File: src/rtl/seq_alu_unit_if.sv
// Request/response bundle for seq_alu_unit: operation request toward the ALU,
// result plus flags back to writeback, each side with its own valid/ready pair.
interface seq_alu_unit_if #(
    parameter int XLEN = 64
);
    logic            in_valid;
    logic            in_ready;
    logic [3:0]      in_op;
    logic [XLEN-1:0] operand_a;
    logic [XLEN-1:0] operand_b;
    logic            out_valid;
    logic            out_ready;
    logic [XLEN-1:0] out_result;
    logic            out_zero;
    logic            out_carry;
    logic            out_overflow;
    logic            out_illegal;

    modport master (
        output in_valid, in_op, operand_a, operand_b, out_ready,
        input  in_ready, out_valid, out_result, out_zero, out_carry, out_overflow, out_illegal
    );

    modport slave (
        input  in_valid, in_op, operand_a, operand_b, out_ready,
        output in_ready, out_valid, out_result, out_zero, out_carry, out_overflow, out_illegal
    );
endinterface

File: src/rtl/seq_alu_unit.sv
// Multi-cycle RV integer ALU: base ops in one cycle, MUL/MULHU/DIVU/REMU iteratively.
// Signed DIV/REM (ops 14/15) exist only when SEQ_ALU_SIGNED_DIV_EN is defined.
module seq_alu_unit #(
    parameter int XLEN = 64,
    parameter int SHW  = $clog2(XLEN)
) (
    input  logic          clk,
    input  logic          rst_n,
    seq_alu_unit_if.slave bus
);
    localparam int CW = $clog2(XLEN) + 1;

    localparam logic [3:0] OP_ADD   = 4'd0;
    localparam logic [3:0] OP_SUB   = 4'd1;
    localparam logic [3:0] OP_AND   = 4'd2;
    localparam logic [3:0] OP_OR    = 4'd3;
    localparam logic [3:0] OP_XOR   = 4'd4;
    localparam logic [3:0] OP_SLL   = 4'd5;
    localparam logic [3:0] OP_SRL   = 4'd6;
    localparam logic [3:0] OP_SRA   = 4'd7;
    localparam logic [3:0] OP_SLT   = 4'd8;
    localparam logic [3:0] OP_SLTU  = 4'd9;
    localparam logic [3:0] OP_MUL   = 4'd10;
    localparam logic [3:0] OP_MULHU = 4'd11;
    localparam logic [3:0] OP_DIVU  = 4'd12;
    localparam logic [3:0] OP_REMU  = 4'd13;
`ifdef SEQ_ALU_SIGNED_DIV_EN
    localparam logic [3:0] OP_DIV   = 4'd14;
    localparam logic [3:0] OP_REM   = 4'd15;
`endif

    typedef enum logic [1:0] {IDLE, BUSY, DONE} state_t;

    state_t                 state, state_nx;
    logic [3:0]             op_q;
    logic [CW-1:0]          cnt;
    logic [XLEN-1:0]        work_hi, work_lo, b_q;
    logic [XLEN-1:0]        hi_nx, lo_nx, it_res;
    logic [XLEN-1:0]        load_a, load_b;
    logic                   accept, in_iter, last_step;

    logic signed [XLEN-1:0] a_s, b_s;
    logic [SHW-1:0]         shamt;
    logic [XLEN:0]          add_ext, sub_ext;
    logic [XLEN-1:0]        sc_res;
    logic                   sc_carry, sc_ovf, sc_ill;

    logic [XLEN:0]          mul_sum, div_shift;
    logic [XLEN-1:0]        div_diff;
    logic                   div_ge;

    function automatic logic add_ovf(input logic sa, input logic sb, input logic sr);
        return (sa == sb) && (sr != sa);
    endfunction

    function automatic logic sub_ovf(input logic sa, input logic sb, input logic sr);
        return (sa != sb) && (sr != sa);
    endfunction

    assign a_s     = bus.operand_a;
    assign b_s     = bus.operand_b;
    assign shamt   = bus.operand_b[SHW-1:0];
    assign add_ext = {1'b0, bus.operand_a} + {1'b0, bus.operand_b};
    assign sub_ext = {1'b0, bus.operand_a} + {1'b0, ~bus.operand_b} + {{XLEN{1'b0}}, 1'b1};

`ifdef SEQ_ALU_SIGNED_DIV_EN
    assign in_iter = (bus.in_op >= OP_MUL);
`else
    assign in_iter = (bus.in_op >= OP_MUL) && (bus.in_op <= OP_REMU);
`endif

    assign accept    = (state == IDLE) && bus.in_valid;
    assign last_step = (state == BUSY) && (cnt == CW'(1));

    always_ff @(posedge clk or negedge rst_n) begin
        if (!rst_n) state <= IDLE;
        else        state <= state_nx;
    end

    always_comb begin
        state_nx      = state;
        bus.in_ready  = 1'b0;
        bus.out_valid = 1'b0;
        case (state)
            IDLE: begin
                bus.in_ready = 1'b1;
                if (bus.in_valid) state_nx = in_iter ? BUSY : DONE;
            end
            BUSY: if (cnt == CW'(1)) state_nx = DONE;
            DONE: begin
                bus.out_valid = 1'b1;
                if (bus.out_ready) state_nx = IDLE;
            end
            default: state_nx = IDLE;
        endcase
    end

    // Single-cycle ops, evaluated straight from the request bus at accept
    always_comb begin
        sc_res   = '0;
        sc_carry = 1'b0;
        sc_ovf   = 1'b0;
        sc_ill   = 1'b0;
        case (bus.in_op)
            OP_ADD: begin
                sc_res   = add_ext[XLEN-1:0];
                sc_carry = add_ext[XLEN];
                sc_ovf   = add_ovf(a_s[XLEN-1], b_s[XLEN-1], add_ext[XLEN-1]);
            end
            OP_SUB: begin
                sc_res   = sub_ext[XLEN-1:0];
                sc_carry = sub_ext[XLEN];
                sc_ovf   = sub_ovf(a_s[XLEN-1], b_s[XLEN-1], sub_ext[XLEN-1]);
            end
            OP_AND:  sc_res = bus.operand_a & bus.operand_b;
            OP_OR:   sc_res = bus.operand_a | bus.operand_b;
            OP_XOR:  sc_res = bus.operand_a ^ bus.operand_b;
            OP_SLL:  sc_res = bus.operand_a << shamt;
            OP_SRL:  sc_res = bus.operand_a >> shamt;
            OP_SRA:  sc_res = $unsigned(a_s >>> shamt);
            OP_SLT:  sc_res = {{(XLEN-1){1'b0}}, (a_s < b_s)};
            OP_SLTU: sc_res = {{(XLEN-1){1'b0}}, (bus.operand_a < bus.operand_b)};
            default: sc_ill = !in_iter;
        endcase
    end

`ifdef SEQ_ALU_SIGNED_DIV_EN
    logic neg_q, a_neg_q;

    // Signed divide runs on magnitudes; signs are reapplied on the final step
    always_comb begin
        load_a = bus.operand_a;
        load_b = bus.operand_b;
        if (bus.in_op[3:1] == 3'b111) begin
            if (a_s[XLEN-1]) load_a = -bus.operand_a;
            if (b_s[XLEN-1]) load_b = -bus.operand_b;
        end
    end
`else
    assign load_a = bus.operand_a;
    assign load_b = bus.operand_b;
`endif

    // One shift-add or restoring-divide step on the {work_hi, work_lo} pair
    always_comb begin
        mul_sum   = {1'b0, work_hi} + (work_lo[0] ? {1'b0, b_q} : {(XLEN+1){1'b0}});
        div_shift = {work_hi, work_lo[XLEN-1]};
        div_ge    = (div_shift >= {1'b0, b_q});
        div_diff  = div_shift[XLEN-1:0] - b_q;
        if (op_q[3:2] == 2'b10) begin
            hi_nx = mul_sum[XLEN:1];
            lo_nx = {mul_sum[0], work_lo[XLEN-1:1]};
        end else begin
            hi_nx = div_ge ? div_diff : div_shift[XLEN-1:0];
            lo_nx = {work_lo[XLEN-2:0], div_ge};
        end
        case (op_q)
            OP_MUL, OP_DIVU:   it_res = lo_nx;
            OP_MULHU, OP_REMU: it_res = hi_nx;
`ifdef SEQ_ALU_SIGNED_DIV_EN
            // Divide-by-zero keeps the all-ones quotient unsigned-looking
            OP_DIV:  it_res = (neg_q && (b_q != '0)) ? -lo_nx : lo_nx;
            OP_REM:  it_res = a_neg_q ? -hi_nx : hi_nx;
`endif
            default: it_res = lo_nx;
        endcase
    end

    always_ff @(posedge clk or negedge rst_n) begin
        if (!rst_n) begin
            op_q             <= '0;
            cnt              <= '0;
            work_hi          <= '0;
            work_lo          <= '0;
            b_q              <= '0;
            bus.out_result   <= '0;
            bus.out_zero     <= 1'b0;
            bus.out_carry    <= 1'b0;
            bus.out_overflow <= 1'b0;
            bus.out_illegal  <= 1'b0;
`ifdef SEQ_ALU_SIGNED_DIV_EN
            neg_q            <= 1'b0;
            a_neg_q          <= 1'b0;
`endif
        end else if (accept) begin
            op_q <= bus.in_op;
            if (in_iter) begin
                cnt     <= CW'(XLEN);
                work_hi <= '0;
                work_lo <= load_a;
                b_q     <= load_b;
`ifdef SEQ_ALU_SIGNED_DIV_EN
                neg_q   <= a_s[XLEN-1] ^ b_s[XLEN-1];
                a_neg_q <= a_s[XLEN-1];
`endif
            end else begin
                bus.out_result   <= sc_res;
                bus.out_zero     <= (sc_res == '0);
                bus.out_carry    <= sc_carry;
                bus.out_overflow <= sc_ovf;
                bus.out_illegal  <= sc_ill;
            end
        end else if (state == BUSY) begin
            cnt     <= cnt - CW'(1);
            work_hi <= hi_nx;
            work_lo <= lo_nx;
            if (last_step) begin
                bus.out_result   <= it_res;
                bus.out_zero     <= (it_res == '0);
                bus.out_carry    <= 1'b0;
                bus.out_overflow <= 1'b0;
                bus.out_illegal  <= 1'b0;
            end
        end
    end
endmodule

File: src/flat_wrapper.sv
// flat-port wrapper written by rule: the top's interface ports become plain ports
module seq_alu_unit_flat 
#(
    parameter int XLEN = 64,
    parameter int SHW  = $clog2(XLEN)
)
  (clk, rst_n, bus_in_valid, bus_in_op, bus_operand_a, bus_operand_b, bus_out_ready, bus_in_ready, bus_out_valid, bus_out_result, bus_out_zero, bus_out_carry, bus_out_overflow, bus_out_illegal);
  seq_alu_unit_if #(.XLEN(XLEN)) bus_i ();
  input  logic clk;
  input  logic rst_n;
  input wire logic [$bits(bus_i.in_valid)-1:0] bus_in_valid;
  input wire logic [$bits(bus_i.in_op)-1:0] bus_in_op;
  input wire logic [$bits(bus_i.operand_a)-1:0] bus_operand_a;
  input wire logic [$bits(bus_i.operand_b)-1:0] bus_operand_b;
  input wire logic [$bits(bus_i.out_ready)-1:0] bus_out_ready;
  output wire logic [$bits(bus_i.in_ready)-1:0] bus_in_ready;
  output wire logic [$bits(bus_i.out_valid)-1:0] bus_out_valid;
  output wire logic [$bits(bus_i.out_result)-1:0] bus_out_result;
  output wire logic [$bits(bus_i.out_zero)-1:0] bus_out_zero;
  output wire logic [$bits(bus_i.out_carry)-1:0] bus_out_carry;
  output wire logic [$bits(bus_i.out_overflow)-1:0] bus_out_overflow;
  output wire logic [$bits(bus_i.out_illegal)-1:0] bus_out_illegal;
  assign bus_i.in_valid = bus_in_valid;
  assign bus_i.in_op = bus_in_op;
  assign bus_i.operand_a = bus_operand_a;
  assign bus_i.operand_b = bus_operand_b;
  assign bus_i.out_ready = bus_out_ready;
  assign bus_in_ready = bus_i.in_ready;
  assign bus_out_valid = bus_i.out_valid;
  assign bus_out_result = bus_i.out_result;
  assign bus_out_zero = bus_i.out_zero;
  assign bus_out_carry = bus_i.out_carry;
  assign bus_out_overflow = bus_i.out_overflow;
  assign bus_out_illegal = bus_i.out_illegal;
  seq_alu_unit #(.XLEN(XLEN), .SHW(SHW)) u_core (.clk(clk), .rst_n(rst_n), .bus(bus_i));
endmodule
File: config.mk
export PLATFORM = ihp-sg13g2
export DESIGN_NAME = seq_alu_unit_flat
export DESIGN_NICKNAME = d
export VERILOG_FILES = /design/src/rtl/seq_alu_unit_if.sv /design/src/rtl/seq_alu_unit.sv /design/src/flat_wrapper.sv
export SDC_FILE = /design/constraint.sdc
export NUM_CORES = 2
export LEC_CHECK = 0
export BUFFER_PORTS_ARGS = -buffer_cell sg13g2_buf_2
export CORE_UTILIZATION = 40
export DETAILED_ROUTE_END_ITERATION = 10
export GPL_TIMING_DRIVEN = 0
export PLACE_DENSITY_LB_ADDON = 0.25
export SYNTH_ARGS = -nofsm -noshare
export SYNTH_HDL_FRONTEND = slang
export SYNTH_SLANG_ARGS = --single-unit
File: constraint.sdc
create_clock -name clk -period 6.1 [get_ports clk]
set_input_delay 0.305 -clock clk [delete_from_list [all_inputs] [get_ports clk]]
set_output_delay 0.305 -clock clk [all_outputs]
set_load 0.01 [all_outputs]
# Word-level counts from Yosys, hierarchy flattened
# Cells that the tools add are included.
[word_totals]
reg_bits = 273
wordCells = 112
output_inout_bits = 70
input_bits = 136
[classes]
order_cmp = 5
shifts = 3
eq_ne = 24
n_addsub = 6
mux = 41
reduce_logical = 18
n_bitwise = 4
[op_table]
columns = ["op", "n"]
rows = [
  ["$mux 64", 15],
  ["$pmux 64 s10", 1],
  ["$add 64x64->65", 2],
  ["$logic_not 64->1", 2],
  ["$lt 64x64->1", 2],
  ["$add 64x65->65", 1],
  ["$add 65x1->65 const B", 1],
  ["$ge 65x64->1", 1],
  ["$and 64x64->64", 1],
  ["$not 64->64", 1],
  ["$or 64x64->64", 1],
  ["$shl 64x6->64", 1],
  ["$shr 64x6->64", 1],
  ["$sshr 64x6->64", 1],
  ["$sub 64x64->64", 1],
  ["$xor 64x64->64", 1],
  ["$mux 7", 3],
  ["$eq 4x3->1 const B", 4],
  ["$eq 4x4->1 const B", 4],
  ["$mux 1", 15],
  ["$ne 2x2->1 const B", 5],
  ["$reduce_or 10->1", 1],
  ["$eq 4x2->1 const B", 2],
  ["$mux 2", 4],
  ["other kinds (19)", 30],
]

# Logic depth before layout (Yosys ltp)
[depth]
ltp_word = 8
depth_mapped = 29
ltp_nobuf = 19

# Worst setup path after synthesis
# OpenSTA, ideal clock, no wires.
[synth_path]
path_type = "input-to-reg"
from = "input bus_operand_b[0]"
to = "register, netlist name u_core.bus.out_zero"
arrival_time_ps = 3089
n_path_buf = 6
t_required_ps = 5978
setup_ps = 122
path_slack_ps = 2888
stages = 19
path_cell_list = "buf_8 > buf_4 > buf_4 > buf_4 > buf_2 > buf_2 > mux4_1 > mux2_1 > mux2_1 > mux2_1 > a221oi_1 > o21ai_1 > a221oi_1 > nand4_1 > nor4_2 > nand4_1 > nor4_1 > nand4_1 > nand3_1"
[synth_between]
elab_chain_len = 7
[synth_lines]
columns = ["element", "line", "rtl"]
rows = [
  ["start: declaration", "flat_wrapper.sv:14", "input wire logic [$bits(bus_i.operand_b)-1:0] bus_operand_b;"],
  ["$not 64->64", "seq_alu_unit.sv:64", "assign sub_ext = {1'b0, bus.operand_a} + {1'b0, ~bus.operand_b} + {{XLEN{1'b0}}, 1'b1};"],
  ["$add 64x64->65", "seq_alu_unit.sv:64", ""],
  ["$add 65x1->65", "seq_alu_unit.sv:64", ""],
  ["$pmux 64 s10 (*)", "seq_alu_unit.sv:104", "case (bus.in_op)"],
  ["$logic_not 64->1 (*)", "seq_alu_unit.sv:198", "bus.out_zero <= (sc_res == '0);"],
  ["$mux 1 (*)", "seq_alu_unit.sv:187", "if (in_iter) begin"],
  ["$mux 1 (*)", "seq_alu_unit.sv:185", "end else if (accept) begin"],
]
# Mark *: on every way between the ends. The rest lies on a longest branch, timed or not. The select of a mux whose other input is x is not followed.
# A chain may end at the register's enable or synchronous reset.

# Worst setup path in the final report
[layout_path]
from = "input bus_operand_b[0]"
to = "register, netlist name u_core.bus.out_zero"
[layout_between]
elab_chain_len = 7
[layout_lines]
columns = ["element", "line"]
rows = [
  ["$not 64->64", "seq_alu_unit.sv:64"],
  ["$add 64x64->65", "seq_alu_unit.sv:64"],
  ["$add 65x1->65", "seq_alu_unit.sv:64"],
  ["$pmux 64 s10 (*)", "seq_alu_unit.sv:104"],
  ["$logic_not 64->1 (*)", "seq_alu_unit.sv:198"],
  ["$mux 1 (*)", "seq_alu_unit.sv:187"],
  ["$mux 1 (*)", "seq_alu_unit.sv:185"],
]
# Marks and branches as above.

==> impl_results.md <==
- Post-route ant nets: 0
- Critical Path Fanout Max: 8
- Clock Latency Late Sink: 0.29 ns
- Syn_area_per_cell: ~12 µm²
- Post-route setup slack: -0.263 ns
- Row cnt: around 120
- Clock power share: between 10 and 15%
- Reg2reg setup slack: around 0.04 ns
- Commonest register cell after synthesis: dfrbpq_1
- Slew Limit Fails: 0
- Setup crit end kind: flop
- Comb power frac: between 60% and 70%
- Top cells by count, synth: o21ai_1, nand2_1, nor2_1
- CTS sink count: between 200 and 300
- Seq/Total Area, Yosys: approximately 15%
- CP arrival: 6.51 ns
- Synth area leaders: dfrbpq_1, o21ai_1, nand2_1
- Type of the most critical hold path: in2reg
- DR DRC count: 0
- Sw Share: between 40% and 50%
- Longest Clk Path Bufs: 3
- Endpoint, Worst Hold: u_core.b_q[62]$_DFFE_PN0P_
- Vias per cell: 7.99
- P_sw: approximately 9 mW
- Die X: slightly above 500 µm
- DP Wirelength: roughly 360 mm
- GRT Residual Overflow: 0
- Xor-xnor portion of the synthesized cell area: between 6 and 7%
- Count of cell types in the netlist: approximately 40
- I/O Buffers: slightly above 80
- H-tree levels: 3
- Yosys top cell area share: between 15 and 20%
- Setup crit start kind: input pin
- Fin util: a little over two fifths
- # fillers: approximately 14000
- Die height: 507 µm
- Routability cong.: around 0.84
- GR Util All Layers: just over 20%
- Worst Path Required: ~6.3 ns
- Synth Net Count: ~7700
- RSZ-0062 raised after global routing: no
- Compound-gate portion of the synthesized area: 24.5%
- Synth Warn #: 1
- R2r endpoint: u_core.work_hi[53]$_DFFE_PN0P_
- Via count: between 60000 and 70000
- Setup violators final: 1
- Highest clock rate: between 0.15 and 0.2 GHz
- Antenna violations before repair: 4
- Simple-Gate Fraction of Synth Area: between 20% and 30%
- Tap Cells: 0
- Fin nets: about 8500
- Layout area overhead: 9.04%
- Worst-Margin Slew: roughly 0.73 ns
- Placed Cells: between 8000 and 9000
- Violated checks: setup timing
- Fin cells: approximately 8400
- Layout cell share with drive strength beyond 1: 8.96%
- Number of cells on the worst reg-to-reg path: 21
- Outcome: finished, violations left
- Mux contribution to synthesized area: approximately 12%
- Setup Skew: about 0.011 ns
- Final Hold Vio Count: 0
- Pin count of the biggest net entering global routing: 9
- Peak supply drop: 0.0127 V
- Slew HR: 70.9%
- WS Path Type: in2reg
- Clock Pin Slew Worst Setup and Hold Paths: roughly 0.03 ns
- Synth Register Bits: about 270
- WL final: ~420 mm
- Ports: 206
- Final Critical Period: 6.36 ns
- First-pass DRT Iterations: 8
- Syn Inst Count: 7607
- Period utilization: 104%
- Netlist Area Pre-Place: 0.0892 mm²
- First-pass GRT wire length: around 560 mm
- Cell taking the most area after synthesis: dfrbpq_1
- Power share of the sequential group: around a fifth
- Power density cells: approximately 190 mW/mm²
- Main combinational cell family by area after synthesis: simple AND/OR/NAND/NOR gates
- Core area: about 0.22 mm²
- CTS Buf Count: 44
- CTS tree: built
- Leakage power: between 8000 and 9000 nW
- Routed WL per cell: 49.8 µm
- Max-fanout violation count: 0
- Hold Path Cell Cnt: 3
- Worst r2r src: u_core.op_q[2]$_DFFE_PN0P_
- Root Buffer: buf_16
- Int Power: between 9 and 10 mW
- Hold_sp: bus_operand_b[62]
- Max-Cap Viols: 0
- Vias in the first global route: roughly 60000
- Die area: 0.257 mm²
- Initial Util: approximately two fifths
- Violation count after the first detailed-routing iteration: about 10000
- Most numerous cell in the Yosys netlist: o21ai_1
==> layout by cell type (no fill, tap or decap), types with 7 or more instances in the layout <==
cell type	Yosys	layout
a21o_1	155	155
a21oi_1	583	582
a21oi_2	18	19
a221oi_1	208	208
a22oi_1	301	301
and2_1	172	172
and3_1	45	45
and4_1	18	18
buf_1	637	1270
buf_16	3	53
buf_2	320	417
buf_4	136	152
buf_8	64	65
dfrbpq_1	273	273
inv_1	274	275
inv_2	8	8
mux2_1	312	312
mux4_1	135	135
nand2_1	834	834
nand2b_1	207	207
nand3_1	251	251
nand3b_1	27	27
nand4_1	90	90
nor2_1	642	642
nor2b_1	177	177
nor2b_2	7	7
nor3_1	189	189
nor4_1	67	64
nor4_2	9	12
o21ai_1	885	885
or2_1	98	98
or3_1	26	26
or4_1	25	25
xnor2_1	290	290
xor2_1	101	101
==> timing repair <==
| item | CTS | global route |
|---|---|---|
| resized for setup | 35 | 17 |
| setup buffers | 1 | 2 |
| endpoints found under the setup margin | 93 | 2 |
| pin swaps | 4 | 5 |
| hold buffers | 0 | 0 |
==> critical path: stages <==
cell and delay (ns):
buf_2 0.09, buf_8 0.10, buf_1 0.36, buf_4 0.27, buf_2 0.28, buf_4 0.22, buf_2 0.28, buf_4 0.20
buf_1 0.37, buf_2 0.25, buf_1 0.38, buf_2 0.22, buf_1 0.35, mux4_1 0.34, mux2_1 0.14, mux2_1 0.17
mux2_1 0.14, a22oi_1 0.10, nand2_1 0.16, a221oi_1 0.51, nand4_1 0.27, nor4_2 0.20, nand4_1 0.15, nor4_1 0.25
nand4_1 0.27, nand3_1 0.10
==> routing by layer <==
metal   up-vias  GRT usage, %  wire [µm]
Metal5        -          2.69      21100
Metal4     1142          7.54      78100
Metal2    31200          42.3     153000
Metal1    28200             -          -
Metal3     6614          29.6     166000
==> cells by family (layout without fill, tap and decap cells) <==
| kind of cell | count (synthesis) | in the layout |
|---|---|---|
| xor+xnor | 391 | 391 |
| simple gates | 2903 | 2903 |
| other cells | 0 | 3 |
| mux | 447 | 447 |
| flops | 273 | 273 |
| compound gates | 2150 | 2150 |
| buf+inv | 1443 | 2241 |
==> power by group through the flow <==
stage / combinational (mW) / clock, mW / sequential (mW)
floorplan: 7.52 / 0 / 3.73
global placement: 11.1 / 0 / 3.91
detailed placement: 11.8 / 0 / 3.88
CTS: 11.9 / 1.82 / 3.86
global route: 13.1 / 1.89 / 3.90
finish: 12.5 / 1.85 / 3.87
==> area by class of cell <==
type | count | area (µm²) | area share, %
repair buffers | 747 | 5720 | 5.89
plain buffers | 1160 | 11200 | 11.5
clock buffers | 50 | 2270 | 2.33
flip-flops and latches | 273 | 13400 | 13.8
diodes | 3 | 16.3 | 0.0168
inverters | 283 | 1560 | 1.61
clock inverters | 1 | 5.44 | 0.00560
multi-input cells | 5891 | 63100 | 64.9
==> worst max-delay path by stage <==
stage / end / startpoint / depth (start not counted)
after floorplan: u_core.bus.out_zero$_DFFE_PN0P_ / bus_operand_b[0] / 19
after global placement: u_core.bus.out_zero$_DFFE_PN0P_ / bus_operand_b[0] / 22
after detailed placement: u_core.bus.out_zero$_DFFE_PN0P_ / u_core.work_lo[0]$_DFFE_PN0P_ / 36
after CTS: u_core.bus.out_zero$_DFFE_PN0P_ / u_core.work_lo[0]$_DFFE_PN0P_ / 29
after global routing: u_core.bus.out_zero$_DFFE_PN0P_ / bus_operand_b[0] / 26
final: u_core.bus.out_zero$_DFFE_PN0P_ / bus_operand_b[0] / 26
==> state kept, by name (all words and copies together), names as in the netlist <==
name / count
u_core.b_q: 64
u_core.bus.out_result: 64
u_core.work_hi: 64
u_core.work_lo: 64
u_core.cnt: 7
u_core.op_q: 4
u_core.state: 2
u_core.bus.out_carry: 1
u_core.bus.out_illegal: 1
u_core.bus.out_overflow: 1
u_core.bus.out_zero: 1
==> stage by stage <==
step	instance area (µm²)	setup TNS (ns)	total power, mW	hold WS [ns]	setup slack [ns]
2_1_floorplan	89200	0	11.2	0.266	2.89
3_3_place_gp	89900	0	15.0	0.278	0.669
3_5_place_dp	94700	-105.54	15.7	0.278	-2.79
4_1_cts	97100	0	17.6	0.229	0.00141
5_1_grt	97200	0	18.9	0.225	0.00763
6_report	97200	-0.263	18.2	0.282	-0.263
(Power assumes the default switching activity.)
